[src/rtl/ll_fifo_traffic_gen.sv]
// Closed-loop push/pop initiator for the shared linked-list FIFO; data words are per-queue sequence numbers.
// Optional in-line read-data checker enabled by defining FIFO_GEN_CHECK_EN (adds err/err_sel ports).
module ll_fifo_traffic_gen #(
  parameter int         WIDTH     = 4,
  parameter int         DEPTH     = 2,
  parameter int         NUM_FIFOS = 1,
  parameter int         SEL_WIDTH = (NUM_FIFOS > 1) ? $clog2(NUM_FIFOS) : 1,
  parameter int         CNT_WIDTH = 16,
  parameter int         MIX_LEN   = 16,
  parameter logic [7:0] SEED      = 8'hA5
) (
  input  logic                   clk,
  input  logic                   rst,
  input  logic                   en,
  input  logic [$clog2(DEPTH):0] cfg_burst,
  input  logic                   full,
  input  logic [NUM_FIFOS-1:0]   empty,
  input  logic [WIDTH-1:0]       data_out,
  output logic                   push,
  output logic                   pop,
  output logic [SEL_WIDTH-1:0]   push_sel,
  output logic [SEL_WIDTH-1:0]   pop_sel,
  output logic [WIDTH-1:0]       data_in,
  output logic                   busy,
  output logic                   done,
  output logic [CNT_WIDTH-1:0]   push_cnt,
  output logic [CNT_WIDTH-1:0]   pop_cnt
`ifdef FIFO_GEN_CHECK_EN
  ,
  output logic                   err,
  output logic [SEL_WIDTH-1:0]   err_sel
`endif
);

  localparam int MW = (MIX_LEN > 1) ? $clog2(MIX_LEN) : 1;

  // state   | meaning
  // S_IDLE  | waiting for en
  // S_FILL  | round-robin pushes up to cfg_burst or until full
  // S_MIX   | LFSR-driven push/pop for MIX_LEN cycles
  // S_DRAIN | pop lowest non-empty queue until all empty
  // S_DONE  | finished, wait for en low
  typedef enum logic [2:0] {S_IDLE, S_FILL, S_MIX, S_DRAIN, S_DONE} state_t;

  state_t                 r_state, w_state_nxt;
  logic [7:0]             r_lfsr;
  logic [WIDTH-1:0]       r_seq [NUM_FIFOS];
  logic [$clog2(DEPTH):0] r_fill_cnt;
  logic [MW-1:0]          r_mix_cnt;
  logic [SEL_WIDTH-1:0]   r_rr_ptr;
  logic [CNT_WIDTH-1:0]   r_push_cnt, r_pop_cnt;

  logic                   w_push_req, w_pop_req;
  logic [SEL_WIDTH-1:0]   w_push_sel, w_pop_sel;

  always_comb begin
    w_state_nxt = r_state;
    w_push_req  = 1'b0;
    w_pop_req   = 1'b0;
    w_push_sel  = '0;
    w_pop_sel   = '0;
    case (r_state)
      S_IDLE: begin
        if (en) w_state_nxt = S_FILL;
      end
      S_FILL: begin
        w_push_req = (r_fill_cnt < cfg_burst);
        w_push_sel = r_rr_ptr;
        if (!en)                                  w_state_nxt = S_DRAIN;
        else if (full || r_fill_cnt >= cfg_burst) w_state_nxt = S_MIX;
      end
      S_MIX: begin
        w_push_req = r_lfsr[0];
        w_pop_req  = r_lfsr[1];
        w_push_sel = SEL_WIDTH'(int'(r_lfsr[7:4]) % NUM_FIFOS);
        w_pop_sel  = SEL_WIDTH'(int'(r_lfsr[3:2]) % NUM_FIFOS);
        if (!en || r_mix_cnt == MW'(MIX_LEN - 1)) w_state_nxt = S_DRAIN;
      end
      S_DRAIN: begin
        w_pop_req = 1'b1;
        for (int i = NUM_FIFOS - 1; i >= 0; i--) begin
          if (!empty[i]) w_pop_sel = SEL_WIDTH'(i);
        end
        if (&empty) w_state_nxt = S_DONE;
      end
      S_DONE: begin
        if (!en) w_state_nxt = S_IDLE;
      end
      default: w_state_nxt = S_IDLE;
    endcase
  end

  // Legality gating is combinational so the FIFO flags act in the same cycle.
  assign push     = w_push_req & ~full;
  assign pop      = w_pop_req & ~empty[w_pop_sel];
  assign push_sel = w_push_sel;
  assign pop_sel  = w_pop_sel;
  assign data_in  = r_seq[w_push_sel];
  assign busy     = (r_state == S_FILL) || (r_state == S_MIX) || (r_state == S_DRAIN);
  assign done     = (r_state == S_DONE);
  assign push_cnt = r_push_cnt;
  assign pop_cnt  = r_pop_cnt;

  always_ff @(posedge clk or negedge rst) begin
    if (!rst) begin
      r_state    <= S_IDLE;
      r_lfsr     <= SEED;
      r_fill_cnt <= '0;
      r_mix_cnt  <= '0;
      r_rr_ptr   <= '0;
      r_push_cnt <= '0;
      r_pop_cnt  <= '0;
      for (int i = 0; i < NUM_FIFOS; i++) r_seq[i] <= '0;
    end else begin
      r_state <= w_state_nxt;
      if (push) begin
        r_seq[w_push_sel] <= r_seq[w_push_sel] + 1'b1;
        r_push_cnt        <= r_push_cnt + 1'b1;
      end
      if (pop) r_pop_cnt <= r_pop_cnt + 1'b1;

      if (r_state == S_FILL && push) begin
        r_fill_cnt <= r_fill_cnt + 1'b1;
        r_rr_ptr   <= (r_rr_ptr == SEL_WIDTH'(NUM_FIFOS - 1)) ? '0 : r_rr_ptr + 1'b1;
      end

      // Galois form of x^8+x^6+x^5+x^4+1
      if (r_state == S_MIX) begin
        r_lfsr    <= {1'b0, r_lfsr[7:1]} ^ (r_lfsr[0] ? 8'hB8 : 8'h00);
        r_mix_cnt <= r_mix_cnt + 1'b1;
      end

      if (r_state == S_DONE && !en) begin
        r_fill_cnt <= '0;
        r_mix_cnt  <= '0;
        for (int i = 0; i < NUM_FIFOS; i++) r_seq[i] <= '0;
      end
    end
  end

`ifdef FIFO_GEN_CHECK_EN
  logic [WIDTH-1:0]     r_exp [NUM_FIFOS];
  logic                 r_err;
  logic [SEL_WIDTH-1:0] r_err_sel;

  always_ff @(posedge clk or negedge rst) begin
    if (!rst) begin
      r_err     <= 1'b0;
      r_err_sel <= '0;
      for (int i = 0; i < NUM_FIFOS; i++) r_exp[i] <= '0;
    end else if (pop) begin
      r_exp[w_pop_sel] <= r_exp[w_pop_sel] + 1'b1;
      if (data_out != r_exp[w_pop_sel]) begin
        r_err <= 1'b1;
        if (!r_err) r_err_sel <= w_pop_sel;
      end
    end
  end

  assign err     = r_err;
  assign err_sel = r_err_sel;

`ifdef FORMAL
  a_pop_order: assert property (@(posedge clk) disable iff (!rst)
    (!pop | (data_out == r_exp[pop_sel])));
`endif
`else
  logic w_unused_data_out;
  assign w_unused_data_out = ^data_out;
`endif

endmodule

[config.mk]
export PLATFORM = asap7
export DESIGN_NAME = ll_fifo_traffic_gen
export DESIGN_NICKNAME = d
export VERILOG_FILES = /design/src/rtl/ll_fifo_traffic_gen.sv
export SDC_FILE = /design/constraint.sdc
export NUM_CORES = 1
export LEC_CHECK = 0
export BUFFER_PORTS_ARGS = -buffer_cell BUFx4_ASAP7_75t_R
export CORE_MARGIN = 1
export CORE_UTILIZATION = 63
export CORNER = WC
export CTS_BUF_LIST = BUFx8_ASAP7_75t_R
export CTS_CLUSTER_DIAMETER = 15
export DETAILED_ROUTE_END_ITERATION = 10
export MAX_ROUTING_LAYER = M5
export PLACE_DENSITY_LB_ADDON = 0.1
export SYNTH_ARGS = -nofsm -noshare
export SYNTH_HDL_FRONTEND = slang
export SYNTH_SLANG_ARGS = --single-unit
[constraint.sdc]
# times in ps, capacitances in fF
create_clock -name clk -period 1130 [get_ports clk]
set_clock_uncertainty 5 [all_clocks]
set_input_delay 226 -clock clk [delete_from_list [all_inputs] [get_ports clk]]
set_output_delay 226 -clock clk [all_outputs]
set_load 3 [all_outputs]
==> results.tsv, run 1 <==
metric	value	unit
status	completed	
fin crit period	732	ps
commonest cells after routing, fill and taps aside	53 x DFFASRHQNx1, 53 x TIEHIx1, 46 x BUFx4	
cell count after synthesis	256	
Skew-Pair Late Insertion Delay	70	ps
YS warnings	1	
row count	29	
setup bufs post-CTS	0	
DRT antenna net count	0	
worst r2r src	r_state[2]	
Slew @ Worst Pin	198	ps
Worst VDD drop	0.00126	V
max cap viols	0	
mapped cell area	39.5	µm²
Finished Cell Area	48.5	µm²
clock slew at reported path FFs	28	ps
worst setup path startpoint	full	
CTS tree	done	
Area growth syn-to-layout	22.9	%
Final #Nets	364	
flop2flop setup slack	573	ps
post_cts resized	0	
Yosys reg bits	53	
gr ovfl total	0	
Clock Path Buffers	2	
CTS H-tree lvls	2	
placed cell area	47.4	µm²
first-pass GRT wire length	1060	µm
First DRT Iteration DRCs	41	
layout cell share with drive strength beyond 1	33.1	%
number of fill cells	310	
Setup Viol. Count Final	0	
Die ar.	98.3	µm²
sequential fraction of the synthesis area	50.9	%
Setup crit end kind	output port	
achievable clock frequency	1.37	GHz
vias in the first global route	2393	
Min Hold Slack	77.3	ps
Tcrit/Tclk final	64.8	%
DIE WIDTH	9.91	µm
DP HPWL	475	µm
WP data arrival	501	ps
diodes inserted	0	
RSZ-0062 raised after global routing	no	
Vias	2499	
DRC violations left	0	
Critical Path RT	899	ps
startpoint types	input pin	
Seq. cell area	20.1	µm²
CTS root buf	BUFx8	
Netlist cell types	28	
Post-Syn Area per Cell	0.154	µm²
worst min-delay path category	flop to flop	
die span in y	9.91	µm
Core Region	61.7	µm²
GPL Wtd Cong	0.568	
Setup Total Neg Slack	0	ps
Initial Utilization	63.9	%
multi-input logic area	16.6	µm²
worst setup path class	input pin to output port	
number of iterations in the first detailed-routing pass	4	
clk sinks	53	
TritonCTS Buffers	5	
PwrDens	4320	nW/µm²
hold_sp	r_lfsr[7]	
worst-path maximum fanout	6	
via-per-instance ratio	6.07	
Slew HR	38.1	%
Leak	0.430	µW
# IOs	53	
final hold vios	0	
Hold Buf Count CTS	0	
WL/cell	1.50	µm
drt total wl	620	µm
Slew Viols, Final	0	
Total GRT Usage	10.8	%
input/output buffers	46	
pin count of the biggest net entering global routing	54	
==> cell type report <==
cell class / instances / area share, %
flip-flops and latches: 53 / 41.4
multi-input cells: 148 / 34.2
repair buffers: 46 / 9.68
tie cells: 55 / 4.96
inverters: 44 / 3.97
well taps: 58 / 3.49
clock buffers: 5 / 1.80
clock inverters: 3 / 0.421
==> report_power, final <==
part / switching, µW / internal [µW]
Clock: 13.6 / 12.6
Sequential: 20.3 / 66.8
Combinational: 41.5 / 54.0
Total: 75.4 / 133
==> metal layers <==
metal,GRT usage (%),vias up,wire (µm)
M2,17.5,1394,224
M7,-,-,0
M6,-,0,0
M1,-,951,-
M3,17.5,125,319
M4,2.36,29,45
M5,3.06,0,31
==> kinds of logic after synthesis <==
logic type      count (synthesis)  share of synthesized area (%)
flops                          53                           50.9
buf+inv                        53                           6.80
simple gates                   81                           18.8
other cells                     2                          0.222
xor+xnor                       30                           12.3
compound gates                 37                           10.9
==> state kept, by name, indices dropped and copies added (netlist names) <==
name and flops:
r_mix_cnt 4, push_cnt 16, r_lfsr 8, pop_cnt 16, r_seq 4, r_state 3
r_fill_cnt 2
==> path summary, 6_finish.rpt <==
check / to / depth (start not counted)
setup / recovery: push / 6
hold / removal: r_lfsr[7] / 1
setup reg to reg: pop_cnt[15] / 5
hold reg to reg: r_lfsr[7] / 1
max in group asynchronous: r_lfsr[0] / 1
min in group asynchronous: push_cnt[13] / 1
==> cell usage after synthesis <==
| cell | n | area share [%] |
|---|---|---|
| AO21x1 | 6 | 1.3 |
| OA21x2 | 8 | 2.1 |
| OR5x1 | 7 | 2.1 |
| NOR2x1 | 7 | 1.6 |
| AO22x1 | 1 | 0.33 |
| TIELOx1 | 1 | 0.11 |
| OAI21x1 | 10 | 3.0 |
| INVx1 | 44 | 4.9 |
| OR4x1 | 6 | 1.6 |
| XNOR2x2 | 24 | 9.8 |
| AO211x2 | 1 | 0.59 |
| AND2x2 | 19 | 4.2 |
| AND3x1 | 5 | 1.1 |
| AOI21x1 | 8 | 2.4 |
| BUFx6f | 1 | 0.37 |
| BUFx2 | 6 | 1.1 |
| AND4x1 | 3 | 0.78 |
| DFFASRHQNx1 | 53 | 51 |
| OA22x2 | 1 | 0.37 |
| AOI22x1 | 1 | 0.37 |
| OA31x2 | 1 | 0.55 |
| BUFx3 | 2 | 0.44 |
| XOR2x2 | 3 | 1.2 |
| XNOR2x1 | 3 | 1.3 |
| NAND2x1 | 9 | 2.0 |
| TIEHIx1 | 1 | 0.11 |
| OR3x1 | 19 | 4.2 |
| OR2x2 | 6 | 1.3 |
==> metrics by stage <==
| stage | instances | util (%) | power (µW) | setup WS (ps) |
|---|---|---|---|---|
| 2_1_floorplan | 309 | - | 159 | 476 |
| 3_3_place_gp | 404 | 76.8 | 182 | 398 |
| 3_5_place_dp | 404 | 76.8 | 184 | 399 |
| 4_1_cts | 412 | 78.5 | 210 | 398 |
| 5_1_grt | 412 | 78.5 | 217 | 391 |
| 6_report | 412 | 78.5 | 209 | 398 |
==> worst max-delay path, stage by stage <==
cell and delay, ps:
BUFx4 37, OR2x2 35, OR4x1 84, AND2x2 60, INVx1 18, BUFx4 39
(Power assumes the default switching activity.)
==> run 2, diff against run 1 <==
ABC_AREA = 1   (was not set)
CORE_UTILIZATION = 59   (was 63)
clock period = 720 ps   (was 1130 ps; I/O delays follow)
==> run 2 against run 1 <==
Net effect:
- combinational power is 12% higher
- global-route usage is 1.1 points lower
- final area is 7.8% higher
- clock-buffer cell count is 1 higher
- utilization is 4.9 points lower
- clock power is 61% higher
- worst setup slack worse by 290 ps
- sequential share of layout area is 3.0 points lower
==> results.tsv, run 2 <==
metric	value	unit	change
worst-path maximum fanout	14		+8
Setup crit end kind	output port		
post_cts resized	0		unchanged
row count	31		+6.9%
clock power share	17.3	%	+4.8 points
TritonCTS Buffers	5		unchanged
CTS H-tree lvls	2		unchanged
WP data arrival	459	ps	-42 ps
die span in y	10.5	µm	+6.1%
CTS tree	done		
vias in the first global route	2650		+11%
hold_sp	r_lfsr[7]		
final hold vios	0		unchanged
Yosys top cell by area	DFFASRHQNx1		
Leak	0.561	µW	+30%
cell count after synthesis	295		+15%
gr ovfl total	0		unchanged
most common cell in the netlist	INVx1		
placed cells	451		+12%
worst setup path class	flop to output port		
WL/cell	1.35	µm	-10%
DIE WIDTH	10.5	µm	+6.1%
most frequent cells after synthesis	54 x INVx1, 53 x DFFASRHQNx1, 32 x NOR2x1, 27 x NAND2x1		
setup bufs post-CTS	0		unchanged
hold path endpoint	r_lfsr[6]		
most common cell after layout, fill and taps aside	INVx1		
Slew Viols, Final	0		unchanged
sequential share of power	38.7	%	-3.0 points
CTS root buf	BUFx8		
PwrDens	4670	nW/µm²	+8.1%
Total GRT Usage	9.67	%	-1.1 points
M4 wire len	47	µm	+4.4%
Clock Path Buffers	2		unchanged
M2 wire length	224	µm	unchanged
CP max-delay cell	DFFASRHQNx1		
Core Util, Final	73.7	%	-4.9 points
Die ar.	111	µm²	+13%
adder-cell share of the synthesized area	0	%	unchanged
Gate power share	44.0	%	-1.8 points
Final #Nets	407		+12%
worst r2r src	r_state[0]		
Post-synth top flop	DFFASRHQNx1		
max cap viols	0		unchanged
layout cell share with drive strength beyond 1	25.8	%	-7.3 points
# IOs	53		unchanged
Setup Total Neg Slack	0	ps	unchanged
total power draw	244	µW	+17%
Compound-Gate Fraction of Synth Area	12.8	%	+1.8 points
worst min-delay path category	flop to flop		
achievable clock frequency	1.64	GHz	
net switching power	94.6	µW	+25%
r2r endpoint	push_cnt[2]		
placed cell area	51.2	µm²	+8.0%
DRT antenna net count	0		unchanged
Hold Buf Count CTS	0		unchanged
YS warnings	1		unchanged
Initial Utilization	60.3	%	-3.6 points
pin count of the biggest net entering global routing	54		unchanged
Critical Path RT	571	ps	-328 ps
sequential fraction of the synthesis area	46.9	%	-4.0 points
Yosys reg bits	53		unchanged
DRC violations left	0		unchanged
Finished Cell Area	52.3	µm²	+7.8%
Non-Filler Instances	458		+11%
DP HPWL	502	µm	+5.7%
fin crit period	608	ps	
crit-path cells	NAND2x2 > NOR2x2 > NAND3x1 > OAI21x1 > BUFx4		
internal power	149	µW	+12%
CP bufs+invs	1		-2
Slew @ Worst Pin	188	ps	-9.97 ps
first-pass GRT wire length	1100	µm	+3.1%
Setup Viol. Count Final	0		unchanged
GPL Wtd Cong	0.547		-3.7%
commonest cells after routing, fill and taps aside	55 x INVx1, 53 x DFFASRHQNx1, 53 x TIEHIx1		
XOR/XNOR Fraction of Synth Area	7.90	%	-4.4 points
Slew HR	41.2	%	+3.1 points
number of iterations in the first detailed-routing pass	2		-2
diodes inserted	0		unchanged
hold path cells	1		unchanged
Area growth syn-to-layout	22.1	%	
First DRT Iteration DRCs	33		-20%
Post-Syn Area per Cell	0.145	µm²	-5.8%
Worst VDD drop	0.00154	V	+22%
CP peak stage delay	154	ps	+70 ps
Core Region	71.0	µm²	+15%
Reg2Reg Depth	7		+2
simple-gate share of the synthesized area	24.6	%	+5.8 points
mapped cell area	42.8	µm²	+8.5%
input/output buffers	46		unchanged
Vias	2582		+3.3%
Post-synth ARST share	100	%	unchanged
Synth top area share	46.9	%	-4.0 points
combinational family with the most area after synthesis	simple AND/OR/NAND/NOR gates		
Skew-Pair Late Insertion Delay	69	ps	about the same
RSZ-0062 raised after global routing	no		
Synth area leaders	DFFASRHQNx1 47%, XOR2x2 7.5%, NOR2x1 6.5%, INVx1 5.5%, NAND2x1 5.5%		
clk sinks	53		unchanged
clock slew at reported path FFs	26	ps	-3 ps
status	completed		
via-per-instance ratio	5.64		-7.1%
CP top delay family	flip-flops		
startpoint types	flop		
flop2flop setup slack	189	ps	-384 ps
Netlist cell types	31		+11%
switching share of power	38.8	%	+2.8 points
Tcrit/Tclk final	84.5	%	
drt total wl	620	µm	unchanged
WL M3	331	µm	+3.8%
-- run 2: changes by cell type in the layout (fill, tap and decap cells not counted), sizes merged, moves of 8 or more --
cell	change
XOR2	+18
OR3	-16
AND3	+8
AOI21	+12
INV	+13
NAND3	+8
NAND2	+19
NOR2	+27
XNOR2	-27
-- run 2: power groups by stage --
stage / clock [µW] / combinational (µW) / sequential, µW
floorplan: 0 / 86.5 / 91.5
global placement: 0 / 107 / 95.4
detailed placement: 0 / 108 / 95.7
CTS: 42.8 / 108 / 94.4
global route: 44.5 / 113 / 95.6
finish: 42.3 / 107 / 94.3
-- run 2: cell families (layout without fill, tap and decap cells) --
logic type	count (synthesis)	after routing
flops	53	53
compound gates	50	50
simple gates	104	104
other cells	2	55
buf+inv	65	113
xor+xnor	21	21
-- run 2: cell type report --
class / instances / area, µm²
clock buffers: 6 / 1.05
clock inverters: 1 / 0.0437
fillers: 359 / 18.7
inverters: 59 / 2.71
multi-input cells: 175 / 19.4
flip-flops and latches: 53 / 20.1
well taps: 62 / 1.81
tie cells: 55 / 2.41
repair buffers: 47 / 4.77
-- run 2: per-layer routing --
metal | track usage [%] | up-vias | share of wire [%]
M1 | - | 1043 | -
M7 | - | - | 0
M3 | 16.4 | 124 | 53
M5 | 2.07 | 0 | 2.4
M4 | 1.73 | 29 | 7.6
M6 | - | 0 | 0
M2 | 15.8 | 1386 | 36
-- run 2: metrics by stage --
| stage | setup WS [ps] | hold slack (ps) |
|---|---|---|
| 6_report | 112 | 79.5 |
| 5_1_grt | 87.9 | 81.8 |
| 4_1_cts | 106 | 79.8 |
| 3_5_place_dp | 185 | 79.7 |
| 3_3_place_gp | 185 | 77.5 |
| 2_1_floorplan | 266 | 73.9 |
-- run 2: worst max-delay path by stage --
stage                           from    endpoint  slack [ps]  depth (start not counted)
after detailed placement  r_state[0]        push         185                          5
final                     r_state[0]        push         112                          5
after global placement    r_state[0]        push         185                          5
after floorplan           r_state[2]  pop_cnt[9]         266                          7
after global routing      r_state[0]        push          88                          5
after CTS                 r_state[0]        push         106                          5
==> run 3, diff against run 2 <==
clock period = 629 ps   (was 720 ps; I/O delays follow)
==> run 3 against run 2 <==
Net effect:
- via count grew 1.8%
- non-clock buffer count grew 1
- global-route usage grew 0.70 points
- sequential share of layout area shrank 0.054 points
- sequential cell count is the same
- critical path depth is the same
- combinational power grew 17%
- largest cell class unchanged
- largest power group unchanged
==> results.tsv, run 3 (synthesized netlist as in run 2, its figures left out) <==
metric	value	unit	change
pin count of the biggest net entering global routing	54		unchanged
number of fill cells	387		+7.8%
number of iterations in the first detailed-routing pass	4		+2
status	completed		
DRC violations left	0		unchanged
row count	31		unchanged
CTS root buf	BUFx8		
Worst VDD drop	0.00159	V	+2.9%
Skew-Pair Late Insertion Delay	69	ps	about the same
Setup Total Neg Slack	0	ps	unchanged
First DRT Iteration DRCs	74		+120%
flop2flop setup slack	117	ps	-72 ps
worst min-delay path category	flop to flop		
Seq. cell area	20.1	µm²	unchanged
Min Hold Slack	79.2	ps	-0.354 ps
Vias	2628		+1.8%
Setup Viol. Count Final	0		unchanged
DRT antenna net count	0		unchanged
placed cells	452		+0.22%
vias in the first global route	2697		+1.8%
Slew Viols, Final	0		unchanged
CTS tree	done		
layout cell share with drive strength beyond 1	25.9	%	+0.19 points
RSZ-0062 raised after global routing	no		
setup bufs post-CTS	0		unchanged
Total GRT Usage	10.4	%	+0.70 points
max cap viols	0		unchanged
DP Worst Slack	118	ps	-66.7 ps
post_cts resized	0		unchanged
Clock Path Buffers	2		unchanged
fin crit period	570	ps	
multi-input logic area	19.4	µm²	unchanged
Tcrit/Tclk final	90.7	%	
DIE WIDTH	10.5	µm	unchanged
Core Util, Final	73.8	%	+0.10 points
CTS H-tree lvls	2		unchanged
Core Region	71.0	µm²	unchanged
Non-Filler Instances	459		+0.22%
worst setup path class	flop to output port		
Initial Utilization	60.3	%	unchanged
startpoint types	flop		
WL/cell	1.44	µm	+6.5%
Hold Buf Count CTS	0		unchanged
via-per-instance ratio	5.73		+1.6%
first-pass GRT wire length	1160	µm	+5.4%
PwrDens	5370	nW/µm²	+15%
final hold vios	0		unchanged
Die ar.	111	µm²	unchanged
commonest cells after routing, fill and taps aside	55 x INVx1, 53 x DFFASRHQNx1, 53 x TIEHIx1		
most common cell after layout, fill and taps aside	INVx1		
Critical Path RT	498	ps	-73 ps
gr ovfl total	0		unchanged
DP HPWL	526	µm	+4.8%
GPL Wtd Cong	0.542		-0.86%
Slew @ Worst Pin	208	ps	+19.7 ps
diodes inserted	0		unchanged
drt total wl	662	µm	+6.8%
setup slack after layout	58.6	ps	-53.0 ps
TritonCTS Buffers	5		unchanged
Slew HR	35.0	%	-6.2 points
die span in y	10.5	µm	unchanged
WP data arrival	440	ps	-20 ps
input/output buffers	46		unchanged
clock slew at reported path FFs	26	ps	about the same
worst-path maximum fanout	14		unchanged
# IOs	53		unchanged
Leak	0.562	µW	+0.17%
achievable clock frequency	1.75	GHz	
clk sinks	53		unchanged
Setup crit end kind	output port		
Final #Nets	408		+0.25%
Area growth syn-to-layout	22.3	%	
-- run 3: worst max-delay path, cell delays in order (launching register included) --
cell         delay [ps]
DFFASRHQNx1         141
NAND2x2              43
NOR2x2               52
NAND3x1              53
OAI21x1              28
BUFx4                50
-- run 3: area by class of cell --
class	instances	share of cell area, %
clock buffers	6	2.01
clock inverters	1	0.0836
inverters	59	5.18
multi-input cells	175	37.0
flip-flops and latches	53	38.4
well taps	62	3.45
tie cells	55	4.60
repair buffers	48	9.25
-- run 3: final timing paths --
kind | cells after the start | endpoint | startpoint
worst max-delay path | 5 | push | r_state[0]
worst min-delay path | 1 | r_lfsr[6] | r_lfsr[7]
worst max register to register | 7 | push_cnt[2] | r_state[0]
worst min register to register | 1 | r_lfsr[6] | r_lfsr[7]
max in group asynchronous | 1 | r_lfsr[2] | rst
min in group asynchronous | 1 | pop_cnt[15] | rst
-- run 3: report_power, final --
part | internal (µW) | switching (µW)
registers | 88.2 | 19.2
logic | 56.7 | 67.5
clock network | 25.6 | 23.1
-- run 3: metal layers --
layer | wire (µm) | GRT usage, % | part of all wire, % | vias to the layer above
M1 | - | - | - | 1043
M2 | 233 | 16.1 | 35 | 1445
M3 | 360 | 18.0 | 54 | 112
M4 | 51 | 2.35 | 7.7 | 28
M5 | 18 | 2.03 | 2.7 | 0
M6 | 0 | - | 0 | 0
M7 | 0 | - | 0 | -
-- run 3: through the flow --
step,area [µm²],total power (µW)
finish,52.3,281
CTS,52.3,283
global placement,51.2,232
floorplan,45.1,204
global route,52.3,292
detailed placement,51.2,234
